[src/rtl/perf_counter_sampler.sv]
// Sweeps performance-counter slots 1..NUM_COUNTERS on a start pulse or periodic tick,
// captures each slot's read data (optionally clearing it) and streams it out valid/ready.
module perf_counter_sampler #(
  parameter int NUM_COUNTERS = 12,
  parameter int PERIOD       = 1024,
  parameter int MISSED_WIDTH = 8
) (
  input  logic                    clk,
  input  logic                    rst_n,
  input  logic                    start,
  input  logic                    auto_en,
  input  logic                    clear_on_read,
  output logic [15:0]             counter_address,
  output logic                    counter_clear,
  input  logic [15:0]             counter_rdata,
  output logic                    sample_valid,
  input  logic                    sample_ready,
  output logic [15:0]             sample_data,
  output logic [3:0]              sample_index,
  output logic                    sample_last,
  output logic                    busy,
  output logic                    done,
  output logic [MISSED_WIDTH-1:0] missed_count
);

  // state  | meaning
  // S_IDLE | waiting for start or tick
  // S_READ | one cycle: drive slot address/clear, capture read data
  // S_OUT  | sample word presented until accepted
  typedef enum logic [1:0] {S_IDLE, S_READ, S_OUT} state_t;

  localparam int              TW        = $clog2(PERIOD);
  localparam logic [TW-1:0]   TIMER_MAX = TW'(PERIOD - 1);
  localparam logic [3:0]      LAST_IDX  = 4'(NUM_COUNTERS);

  state_t                  r_state;
  state_t                  w_state_nxt;
  logic [TW-1:0]           r_timer;
  logic [3:0]              r_idx;
  logic                    r_clr_mode;
  logic [15:0]             r_sample_data;
  logic [3:0]              r_sample_index;
  logic                    r_sample_last;
  logic                    r_done;
  logic [MISSED_WIDTH-1:0] r_missed;

  logic                    w_tick;
  logic                    w_trigger;
  logic                    w_busy;
  logic                    w_accept;
  logic [15:0]             w_slot_addr;

  assign w_tick      = auto_en & (r_timer == TIMER_MAX);
  assign w_trigger   = start | w_tick;
  assign w_busy      = (r_state != S_IDLE);
  assign w_accept    = (r_state == S_OUT) & sample_ready;
  // Slots occupy descending 16-bit words from the top of the address space.
  assign w_slot_addr = 16'hFFFE - {11'd0, r_idx - 4'd1, 1'b0};

  always_ff @(posedge clk) begin
    if (!rst_n) begin
      r_state <= S_IDLE;
    end else begin
      r_state <= w_state_nxt;
    end
  end

  always_comb begin
    w_state_nxt = r_state;
    case (r_state)
      S_IDLE: if (w_trigger) w_state_nxt = S_READ;
      S_READ: w_state_nxt = S_OUT;
      S_OUT:  if (w_accept) w_state_nxt = r_sample_last ? S_IDLE : S_READ;
      default: w_state_nxt = S_IDLE;
    endcase
  end

  always_ff @(posedge clk) begin
    if (!rst_n) begin
      r_timer        <= '0;
      r_idx          <= '0;
      r_clr_mode     <= 1'b0;
      r_sample_data  <= '0;
      r_sample_index <= '0;
      r_sample_last  <= 1'b0;
      r_done         <= 1'b0;
      r_missed       <= '0;
    end else begin
      if (!auto_en || r_timer == TIMER_MAX) begin
        r_timer <= '0;
      end else begin
        r_timer <= r_timer + TW'(1);
      end

      r_done <= w_accept & r_sample_last;

      if (w_trigger && w_busy && !(&r_missed)) begin
        r_missed <= r_missed + MISSED_WIDTH'(1);
      end

      case (r_state)
        S_IDLE: begin
          if (w_trigger) begin
            r_idx      <= 4'd1;
            r_clr_mode <= clear_on_read;
          end
        end
        S_READ: begin
          r_sample_data  <= counter_rdata;
          r_sample_index <= r_idx;
          r_sample_last  <= (r_idx == LAST_IDX);
        end
        S_OUT: begin
          if (w_accept && !r_sample_last) begin
            r_idx <= r_idx + 4'd1;
          end
        end
        default: ;
      endcase
    end
  end

  assign counter_address = (r_state == S_READ) ? w_slot_addr : 16'h0000;
  assign counter_clear   = (r_state == S_READ) & r_clr_mode;
  assign sample_valid    = (r_state == S_OUT);
  assign sample_data     = r_sample_data;
  assign sample_index    = r_sample_index;
  assign sample_last     = r_sample_last;
  assign busy            = w_busy;
  assign done            = r_done;
  assign missed_count    = r_missed;

endmodule

[config.mk]
export PLATFORM = ihp-sg13g2
export DESIGN_NAME = perf_counter_sampler
export DESIGN_NICKNAME = d
export VERILOG_FILES = /design/src/rtl/perf_counter_sampler.sv
export SDC_FILE = /design/constraint.sdc
export NUM_CORES = 1
export LEC_CHECK = 0
export BUFFER_PORTS_ARGS = -buffer_cell sg13g2_buf_2
export CAP_MARGIN = 20
export CELL_PAD_IN_SITES_DETAIL_PLACEMENT = 1
export CELL_PAD_IN_SITES_GLOBAL_PLACEMENT = 1
export CORE_MARGIN = 25
export CORE_UTILIZATION = 45
export CTS_CLUSTER_SIZE = 6
export DETAILED_ROUTE_END_ITERATION = 7
export GPL_TIMING_DRIVEN = 1
export HOLD_SLACK_MARGIN = 0.08
export PLACE_DENSITY_LB_ADDON = 0.1
export SYNTH_ARGS = -nofsm -noshare
export SYNTH_HDL_FRONTEND = slang
export SYNTH_SLANG_ARGS = --single-unit
[constraint.sdc]
create_clock -name clk -period 3.05 [get_ports clk]
set_input_delay 0.61 -clock clk [delete_from_list [all_inputs] [get_ports clk]]
set_output_delay 0.61 -clock clk [all_outputs]
set_load 0.02 [all_outputs]
==> results of run 1 <==
registers in the layout, indices dropped and copies added, names as in the netlist:
name          count
missed_count      8
r_timer          10
sample_index      4
sample_last       1
done              1
r_clr_mode        1
r_state           2
r_idx             4
sample_data      16
per-stage QoR:
step                      worst slack (ns)  power, µW  cells   util
after floorplan                       1.59        957    317      -
after global placement                1.44       1010    376  0.567
after detailed placement              1.37       1010    376  0.567
after CTS                             1.10       1250    386  0.582
after global routing                 0.970       1290    386  0.582
final                                 1.13       1240    386  0.582
cell usage in the layout, fill, tap and decap left out, drive strengths merged:
master / Yosys / layout
a21o: 1 / 1
a21oi: 27 / 27
a221oi: 7 / 7
and2: 12 / 12
and3: 4 / 4
and4: 5 / 5
buf: 25 / 93
dfrbpq: 47 / 47
inv: 10 / 11
mux2: 8 / 8
nand2: 44 / 44
nand2b: 4 / 4
nand3: 11 / 11
nand4: 7 / 7
nor2: 26 / 26
nor2b: 1 / 1
nor3: 5 / 5
nor4: 2 / 2
o21ai: 12 / 12
or2: 1 / 1
tiehi: 1 / 47
tielo: 1 / 1
xnor2: 4 / 4
xor2: 6 / 6
power by group:
part,internal (µW),switching (µW),total [µW]
Sequential,858,10.8,869
Clock,110,136,246
Combinational,44.2,84.4,129
Total,1010,231,1240
cell type report:
| cell class | instances | area (µm²) | area share |
|---|---|---|---|
| Tie cell | 48 | 348 | 0.0647 |
| Timing Repair Buffer | 84 | 735 | 0.137 |
| Clock buffer | 9 | 131 | 0.0243 |
| Clock inverter | 1 | 5.44 | 0.00101 |
| Multi-Input combinational cell | 187 | 1800 | 0.335 |
| Inverter | 10 | 56.2 | 0.0105 |
| Sequential cell | 47 | 2300 | 0.428 |
final timing paths:
kind / startpoint / endpoint / slack [ns]
setup reg to reg: r_timer[0] / missed_count[5] / 1.69
hold / removal: sample_data[8] / sample_data[8] / 0.30
hold reg to reg: sample_data[8] / sample_data[8] / 0.30
setup / recovery: r_state[0] / counter_address[10] / 1.13
cell families (layout without fill, tap and decap cells):
| group | count (synthesis) | in the layout | synth area share |
|---|---|---|---|
| other cells | 2 | 48 | 0.00331 |
| buf+inv | 35 | 104 | 0.0596 |
| compound gates | 47 | 47 | 0.108 |
| xor+xnor | 10 | 10 | 0.0331 |
| flops | 47 | 47 | 0.525 |
| simple gates | 122 | 122 | 0.237 |
| mux | 8 | 8 | 0.0331 |
per-layer routing:
| metal | part of all wire | routed length, µm |
|---|---|---|
| Metal5 | 0 | 0 |
| Metal4 | 0.0014 | 13 |
| Metal3 | 0.44 | 4200 |
| Metal2 | 0.56 | 5260 |
tightest hold or removal path, stage by stage, from the launching register on:
cell	delay [ns]
dfrbpq_1	0.18
nand2_1	0.03
a21oi_1	0.05
==> summary.txt, run 1 <==
Post_cts resized = 0
Initial antenna violation count = 0
Worst-skew pair later-pin latency = 0.23 ns
Synth top area cells = dfrbpq_1, nand2_1, a21oi_1
Worst vdd ir = 1.53 mV
DP Area = 5250 µm²
Die Y = 149 µm
Yosys reg bits = 47
Yosys Warn Count = 1
Slowest CP cell = dfrbpq_1
Via density = 5.33
DRC violation count after routing = 0
HPWL after DPL = 7.61 mm
GR peak layer = Metal2
# fillers = 659
Status = completed
Final Cell Area = 5380 µm²
Average wire per standard cell = 24.5 µm
WL final = 9.47 mm
Count leader, synth = dfrbpq_1
TritonCTS clock tree = done
Yosys cell types = 29
First-pass GRT wire length = 14.6 mm
Crit path cell chain = nand2b_1, inv_1, buf_1, buf_1, buf_2
Cell mode on critical path = buf_1
Antenna viol nets, final = 0
Mapped Area = 4380 µm²
DR vias = 2059
Critical Path AT = 1.31 ns
Critical path's top delay family = buffers and inverters
CP Class = flop to output pin
CP peak stage delay = 0.22 ns
Largest net degree at the start of global routing = 9
Final count of hold timing violations = 0
Fmax = 522 MHz
H-tree Lvls = 3
Max-capacitance violation count = 0
Clock Tree Buf Depth = 2
Worst hold path class = flop to flop
Min cycle time layout = 1.92 ns
Cell taking the most area after synthesis = dfrbpq_1
Final layout net count = 409
Tap cells = 0
Crit path max fanout = 8
RSZ-0062 raised after global routing = no
Leak = 0.221 µW
CTS clk-pin slew, worst paths = 0.05 ns
Top cells by count, synth = dfrbpq_1, nand2_1, a21oi_1, nor2_1, buf_1
Die area = 22100 µm²
Metal4 Usage GRT = 0
Syn-to-layout area delta = 22.8%
Initial DRC Count = 152
CP Launch Type = flop
Worst Tran Pin Value = 0.319 ns
Slew Limit Fails = 0
CTS Sinks = 47
Synthesized area per cell = 16.2 µm²
Setup_tns = 0 ns
Postcts setup bufs = 0
Top FF cell, synth = dfrbpq_1
Power per cell area = 231 nW/µm²
Setup violators final = 0
Levels on crit path = 5
CTS buffer count = 9
Placer Congestion = 0.551
Share of the synthesized area in the top cell type = 0.525
Port Buffers = 69
Bufs and invs on worst path = 4
Final period util = 0.628
Synth Instances = 271
Slew HR = 0.873
Cts hold-fix bufs = 0
Crit path required time = 2.44 ns
# rows = 25
Number of max-fanout violations in the final report = 0
Clk_skew = 0.00477 ns
Core area = 9250 µm²
Global route overflow = 0
Clock tree root buffer cell = buf_4
Hold slack = 0.301 ns
Die Wd = 149 µm
Share of cells above drive strength 1 = 0.210
All-Layer GR Usage = 0.0600
Metal2 Resource Use GR = 0.154
Seq/Total Area, Yosys = 0.525
Pre-Repair DR Iteration Count = 4
CP Capture Type = output pin
Metal3 Usage GRT = 0.0928
Hold path cells = 2
Initial Util = 0.474
# diodes = 0
FF-to-FF path depth = 4
I/O pin cnt = 71
Vias in the first global route = 2197
(Power assumes the default switching activity.)
==> run 2: changes to the inputs <==
CORE_UTILIZATION = 37   (was 45)
clock period = 1.7 ns   (was 3.05 ns; I/O delays follow)
==> run 2 against run 1 <==
Net effect: final cell count rose by 0.78%; cell area rose by 0.40%; clock power rose by 78%; critical path depth fell by 1; global-route usage fell by 0.87 points; sequential power rose by 80%; setup slack got worse by 0.84 ns; wire length fell by 1.1%; count of clock-buffer cells in the layout did not move; flip-flop and latch count did not move; critical path type unchanged; critical endpoint is now counter_address[3].
==> summary.txt, run 2 (synthesis gave the netlist of run 1 again) <==
Worst-skew pair later-pin latency = 0.23 ns (about the same)
HPWL after DPL = 7.52 mm (-1.1%)
Worst reg2reg startpoint = r_timer[0]
Post_cts resized = 0 (unchanged)
DR vias = 2059 (unchanged)
Clock Tree Buf Depth = 2 (unchanged)
Slew HR = 0.871 (-0.00121)
CP startpoint = r_state[1]
Via density = 5.29 (-0.77%)
GR peak layer = Metal2
Cts hold-fix bufs = 0 (unchanged)
Slowest CP cell = dfrbpq_1
Most common cell after layout, fill and taps aside = buf_2
Antenna viol nets, final = 0 (unchanged)
Slew Limit Fails = 0 (unchanged)
Power per cell area = 412 nW/µm² (+78%)
Core area = 11400 µm² (+24%)
Die area = 25200 µm² (+14%)
Die Y = 159 µm (+6.8%)
Worst vdd ir = 4.04 mV (+160%)
Setup violators final = 0 (unchanged)
Tap cells = 0 (unchanged)
Min cycle time layout = 1.41 ns
Initial Util = 0.383 (-0.0902)
Average wire per standard cell = 24.1 µm (-1.9%)
Number of max-fanout violations in the final report = 0 (unchanged)
Clock tree root buffer cell = buf_4
# diodes = 0 (unchanged)
Fmax = 709 MHz
Metal3 Usage GRT = 0.0797 (-0.0131)
Critical Path AT = 1.07 ns (-0.24 ns)
CP Capture Type = output pin
Setup_tns = 0 ns (unchanged)
CP Class = flop to output pin
Leak = 0.362 µW (+64%)
CTS Sinks = 47 (unchanged)
Final count of hold timing violations = 0 (unchanged)
All-Layer GR Usage = 0.0514 (-0.00865)
# rows = 28 (+12%)
Global route overflow = 0 (unchanged)
Crit path max fanout = 8 (unchanged)
Reg2reg end = missed_count[2]
Syn-to-layout area delta = 23.3%
Final period util = 0.830
CTS clk-pin slew, worst paths = 0.04 ns (about the same)
Pwr Total = 2230 µW (+79%)
WL final = 9.36 mm (-1.1%)
Metal4 Usage GRT = 0 (unchanged)
DRC violation count after routing = 0 (unchanged)
Metal2 Resource Use GR = 0.131 (-0.0228)
Final layout net count = 412 (+0.73%)
Pre-Repair DR Iteration Count = 4 (unchanged)
Worst Setup EP = counter_address[3]
CP peak stage delay = 0.20 ns (-0.02 ns)
Initial antenna violation count = 0 (unchanged)
Max-capacitance violation count = 0 (unchanged)
Worst Tran Pin Value = 0.322 ns (+0.00302 ns)
FF-to-FF path depth = 4 (unchanged)
RSZ-0062 raised after global routing = no
H-tree Lvls = 3 (unchanged)
Die Wd = 159 µm (+6.8%)
Worst R2R Setup Slack = 0.33 ns (-1.36 ns)
Largest register FFs = 16 (unchanged)
First-pass GRT wire length = 14.8 mm (+1.2%)
Crit path cell chain = nand2b_1, buf_1, nor3_1, buf_2
Worst hold path class = primary input to flop
Postcts setup bufs = 0 (unchanged)
Port Buffers = 69 (unchanged)
Initial DRC Count = 86 (-43%)
Status = completed
Placer Congestion = 0.532 (-3.6%)
Crit path required time = 1.36 ns (-1.08 ns)
# fillers = 815 (+24%)
Vias in the first global route = 2233 (+1.6%)
Largest net degree at the start of global routing = 9 (unchanged)
TritonCTS clock tree = done
Most frequent cells in the layout = buf_2, dfrbpq_1, tiehi
Clk_skew = 0.00453 ns (-0.000240 ns)
CTS buffer count = 9 (unchanged)
I/O pin cnt = 71 (unchanged)
CP Launch Type = flop
Share of cells above drive strength 1 = 0.208 (-0.00162)
## run 2: stage by stage
stage                     hold slack [ns]  worst slack (ns)   util  cells  cell area (µm²)
after detailed placement            0.291             0.337  0.461    379             5270
after floorplan                     0.288             0.514      -    317             4720
after CTS                           0.265             0.263  0.473    389             5400
after global placement              0.285             0.355  0.461    379             5270
final                               0.277             0.289  0.473    389             5400
after global routing                0.251             0.165  0.473    389             5400
## run 2: per-layer routing
layer	vias up	part of all wire	wire length [µm]
Metal3	15	0.45	4220
Metal5	-	0	0
Metal4	0	0.0074	69
Metal2	904	0.54	5070
Metal1	1140	-	-
## run 2: report_power, final
group / internal [µW] / switching, µW
Sequential: 1540 / 18.6
Combinational: 80.9 / 149
Clock: 197 / 241
## run 2: final cells by class
cell class	count	area, µm²	share of cell area
Sequential cell	47	2300	0.426
Inverter	10	56.2	0.0104
Clock inverter	1	5.44	0.00101
Tie cell	48	348	0.0645
Timing Repair Buffer	87	757	0.140
Multi-Input combinational cell	187	1800	0.334
Clock buffer	9	131	0.0242
## run 2: worst max-delay path, delay by kind of cell (launching register included)
family / cells / cell delay [ns]
simple gates: 2 / 0.32
buf+inv: 2 / 0.32
flops: 1 / 0.20
## run 2: worst min-delay path by stage
stage,start,end,slack (ns),cells past startpoint
floorplan,r_timer[8],r_timer[8],0.29,2
global placement,sample_data[15],sample_data[15],0.29,2
detailed placement,sample_data[13],sample_data[13],0.29,2
CTS,counter_rdata[5],sample_data[5],0.27,3
global route,counter_rdata[1],sample_data[1],0.25,3
finish,counter_rdata[15],sample_data[15],0.28,3
==> run 3: changes to the inputs <==
CORE_UTILIZATION = 41   (was 37)
clock period = 1.5 ns   (was 1.7 ns; I/O delays follow)
==> run 3 against run 2 <==
Net effect: core utilization up 6.5 points; cell area up 0.54%; die area down 6.7%; first-iteration DRC count up 66%; clock power up 13%; critical path type unchanged; highest routed layer unchanged.
==> summary.txt, run 3 (synthesis gave the netlist of run 1 again) <==
Crit path max fanout = 6 (-2)
Initial DRC Count = 143 (+66%)
Reg2reg end = missed_count[0]
First-pass GRT wire length = 15.1 mm (+1.7%)
Worst vdd ir = 8.11 mV (+100%)
DR vias = 2100 (+2.0%)
Initial Util = 0.434 (+0.0507)
Via density = 5.34 (+0.95%)
Clock tree root buffer cell = buf_4
Port Buffers = 69 (unchanged)
CTS Sinks = 47 (unchanged)
Most frequent cells in the layout = buf_2, dfrbpq_1, tiehi
All-Layer GR Usage = 0.0571 (+0.00573)
Die Y = 153 µm (-3.4%)
H-tree Lvls = 3 (unchanged)
Setup violators final = 0 (unchanged)
Clock Tree Buf Depth = 2 (unchanged)
Clk_skew = 0.00526 ns (+0.000728 ns)
Most common cell after layout, fill and taps aside = buf_2
I/O pin cnt = 71 (unchanged)
Final worst slack = 0.155 ns (-0.135 ns)
CP Class = flop to output pin
Vias in the first global route = 2247 (+0.63%)
WHS Endpoint = sample_data[8]
Slew Limit Fails = 0 (unchanged)
Die area = 23500 µm² (-6.7%)
Number of max-fanout violations in the final report = 0 (unchanged)
Setup_tns = 0 ns (unchanged)
CTS clk-pin slew, worst paths = 0.05 ns (about the same)
Worst reg2reg startpoint = missed_count[0]
Fmax = 743 MHz
Average wire per standard cell = 24.9 µm (+3.5%)
Pre-Repair DR Iteration Count = 4 (unchanged)
Worst hold path class = primary input to flop
Tap cells = 0 (unchanged)
Die Wd = 153 µm (-3.4%)
RSZ-0062 raised after global routing = no
Worst Tran Pin Value = 0.279 ns (-0.0434 ns)
Power per cell area = 465 nW/µm² (+13%)
Core area = 10100 µm² (-12%)
Syn-to-layout area delta = 24.0%
WL final = 9.79 mm (+4.6%)
Largest net degree at the start of global routing = 9 (unchanged)
# diodes = 0 (unchanged)
Worst-skew pair later-pin latency = 0.23 ns (about the same)
Crit path required time = 1.20 ns (-0.16 ns)
Post_cts resized = 0 (unchanged)
Postcts setup bufs = 0 (unchanged)
Global route overflow = 0 (unchanged)
Share of cells above drive strength 1 = 0.206 (-0.00212)
Hold path cells = 3 (unchanged)
Min cycle time layout = 1.35 ns
Worst min-delay path startpoint = counter_rdata[8]
Largest register FFs = 16 (unchanged)
DRC violation count after routing = 0 (unchanged)
Initial antenna violation count = 0 (unchanged)
Worst R2R Setup Slack = 0.29 ns (-0.04 ns)
Cts hold-fix bufs = 0 (unchanged)
# rows = 26 (-7.1%)
CP Launch Type = flop
Status = completed
Final layout net count = 416 (+0.97%)
# fillers = 734 (-9.9%)
Leak = 0.270 µW (-25%)
Final count of hold timing violations = 0 (unchanged)
CP Capture Type = output pin
Max-capacitance violation count = 0 (unchanged)
TritonCTS clock tree = done
CTS buffer count = 9 (unchanged)
Final period util = 0.897
Post-Place Worst Slack = 0.261 ns (-0.0760 ns)
Placer Congestion = 0.551 (+3.7%)
Antenna viol nets, final = 0 (unchanged)
Slew HR = 0.889 (+0.0173)
FF-to-FF path depth = 4 (unchanged)
HPWL after DPL = 7.86 mm (+4.4%)
Critical Path AT = 1.05 ns (-0.02 ns)
Core Util, Final = 0.538 (+0.0654)
Hold slack = 0.239 ns (-0.0375 ns)
-- run 3: changes by cell type in the layout (fill, tap and decap cells not counted) --
cell,before,now
buf_1,18,22
-- run 3: metrics by stage --
stage | area [µm²] | total power, µW | std cells
finish | 5430 | 2530 | 393
global route | 5430 | 2630 | 393
CTS | 5430 | 2550 | 393
detailed placement | 5300 | 2060 | 383
global placement | 5300 | 2050 | 383
floorplan | 4720 | 1950 | 317
-- run 3: power by group --
part | internal, µW | switching, µW
Combinational | 93.0 | 175
Clock | 223 | 270
Sequential | 1750 | 20.6
Total | 2060 | 465
-- run 3: routing by layer --
| layer | track usage | vias to the layer above | wire length [µm] | share of wire |
|---|---|---|---|---|
| Metal5 | 0 | - | 0 | 0 |
| Metal4 | 0 | 0 | 157 | 0.016 |
| Metal3 | 0.0876 | 22 | 4270 | 0.44 |
| Metal2 | 0.147 | 936 | 5370 | 0.55 |
| Metal1 | - | 1142 | - | - |
-- run 3: how the worst max path moves through the flow --
stage                     from                 end  slack [ns]  depth (start not counted)
floorplan           r_state[1]       counter_clear        0.35                          5
global placement       auto_en     missed_count[3]        0.30                          6
detailed placement     auto_en     missed_count[0]        0.26                          6
CTS                 r_state[1]  counter_address[1]        0.14                          5
global route        r_state[1]  counter_address[1]        0.05                          5
finish              r_state[1]  counter_address[1]        0.15                          5
-- run 3: area by class of cell --
class | instances | area, µm² | share of cell area
Sequential cell | 47 | 2300 | 0.424
Tie cell | 48 | 348 | 0.0641
Multi-Input combinational cell | 187 | 1800 | 0.332
Clock inverter | 1 | 5.44 | 0.00100
Timing Repair Buffer | 91 | 786 | 0.145
Clock buffer | 9 | 131 | 0.0240
Inverter | 10 | 56.2 | 0.0104
-- run 3: worst max-delay path: stages, from the launching register on --
cell and delay [ns]:
dfrbpq_1 0.20, nand2b_1 0.10, buf_1 0.14, buf_1 0.14, nor2_1 0.11, buf_2 0.13
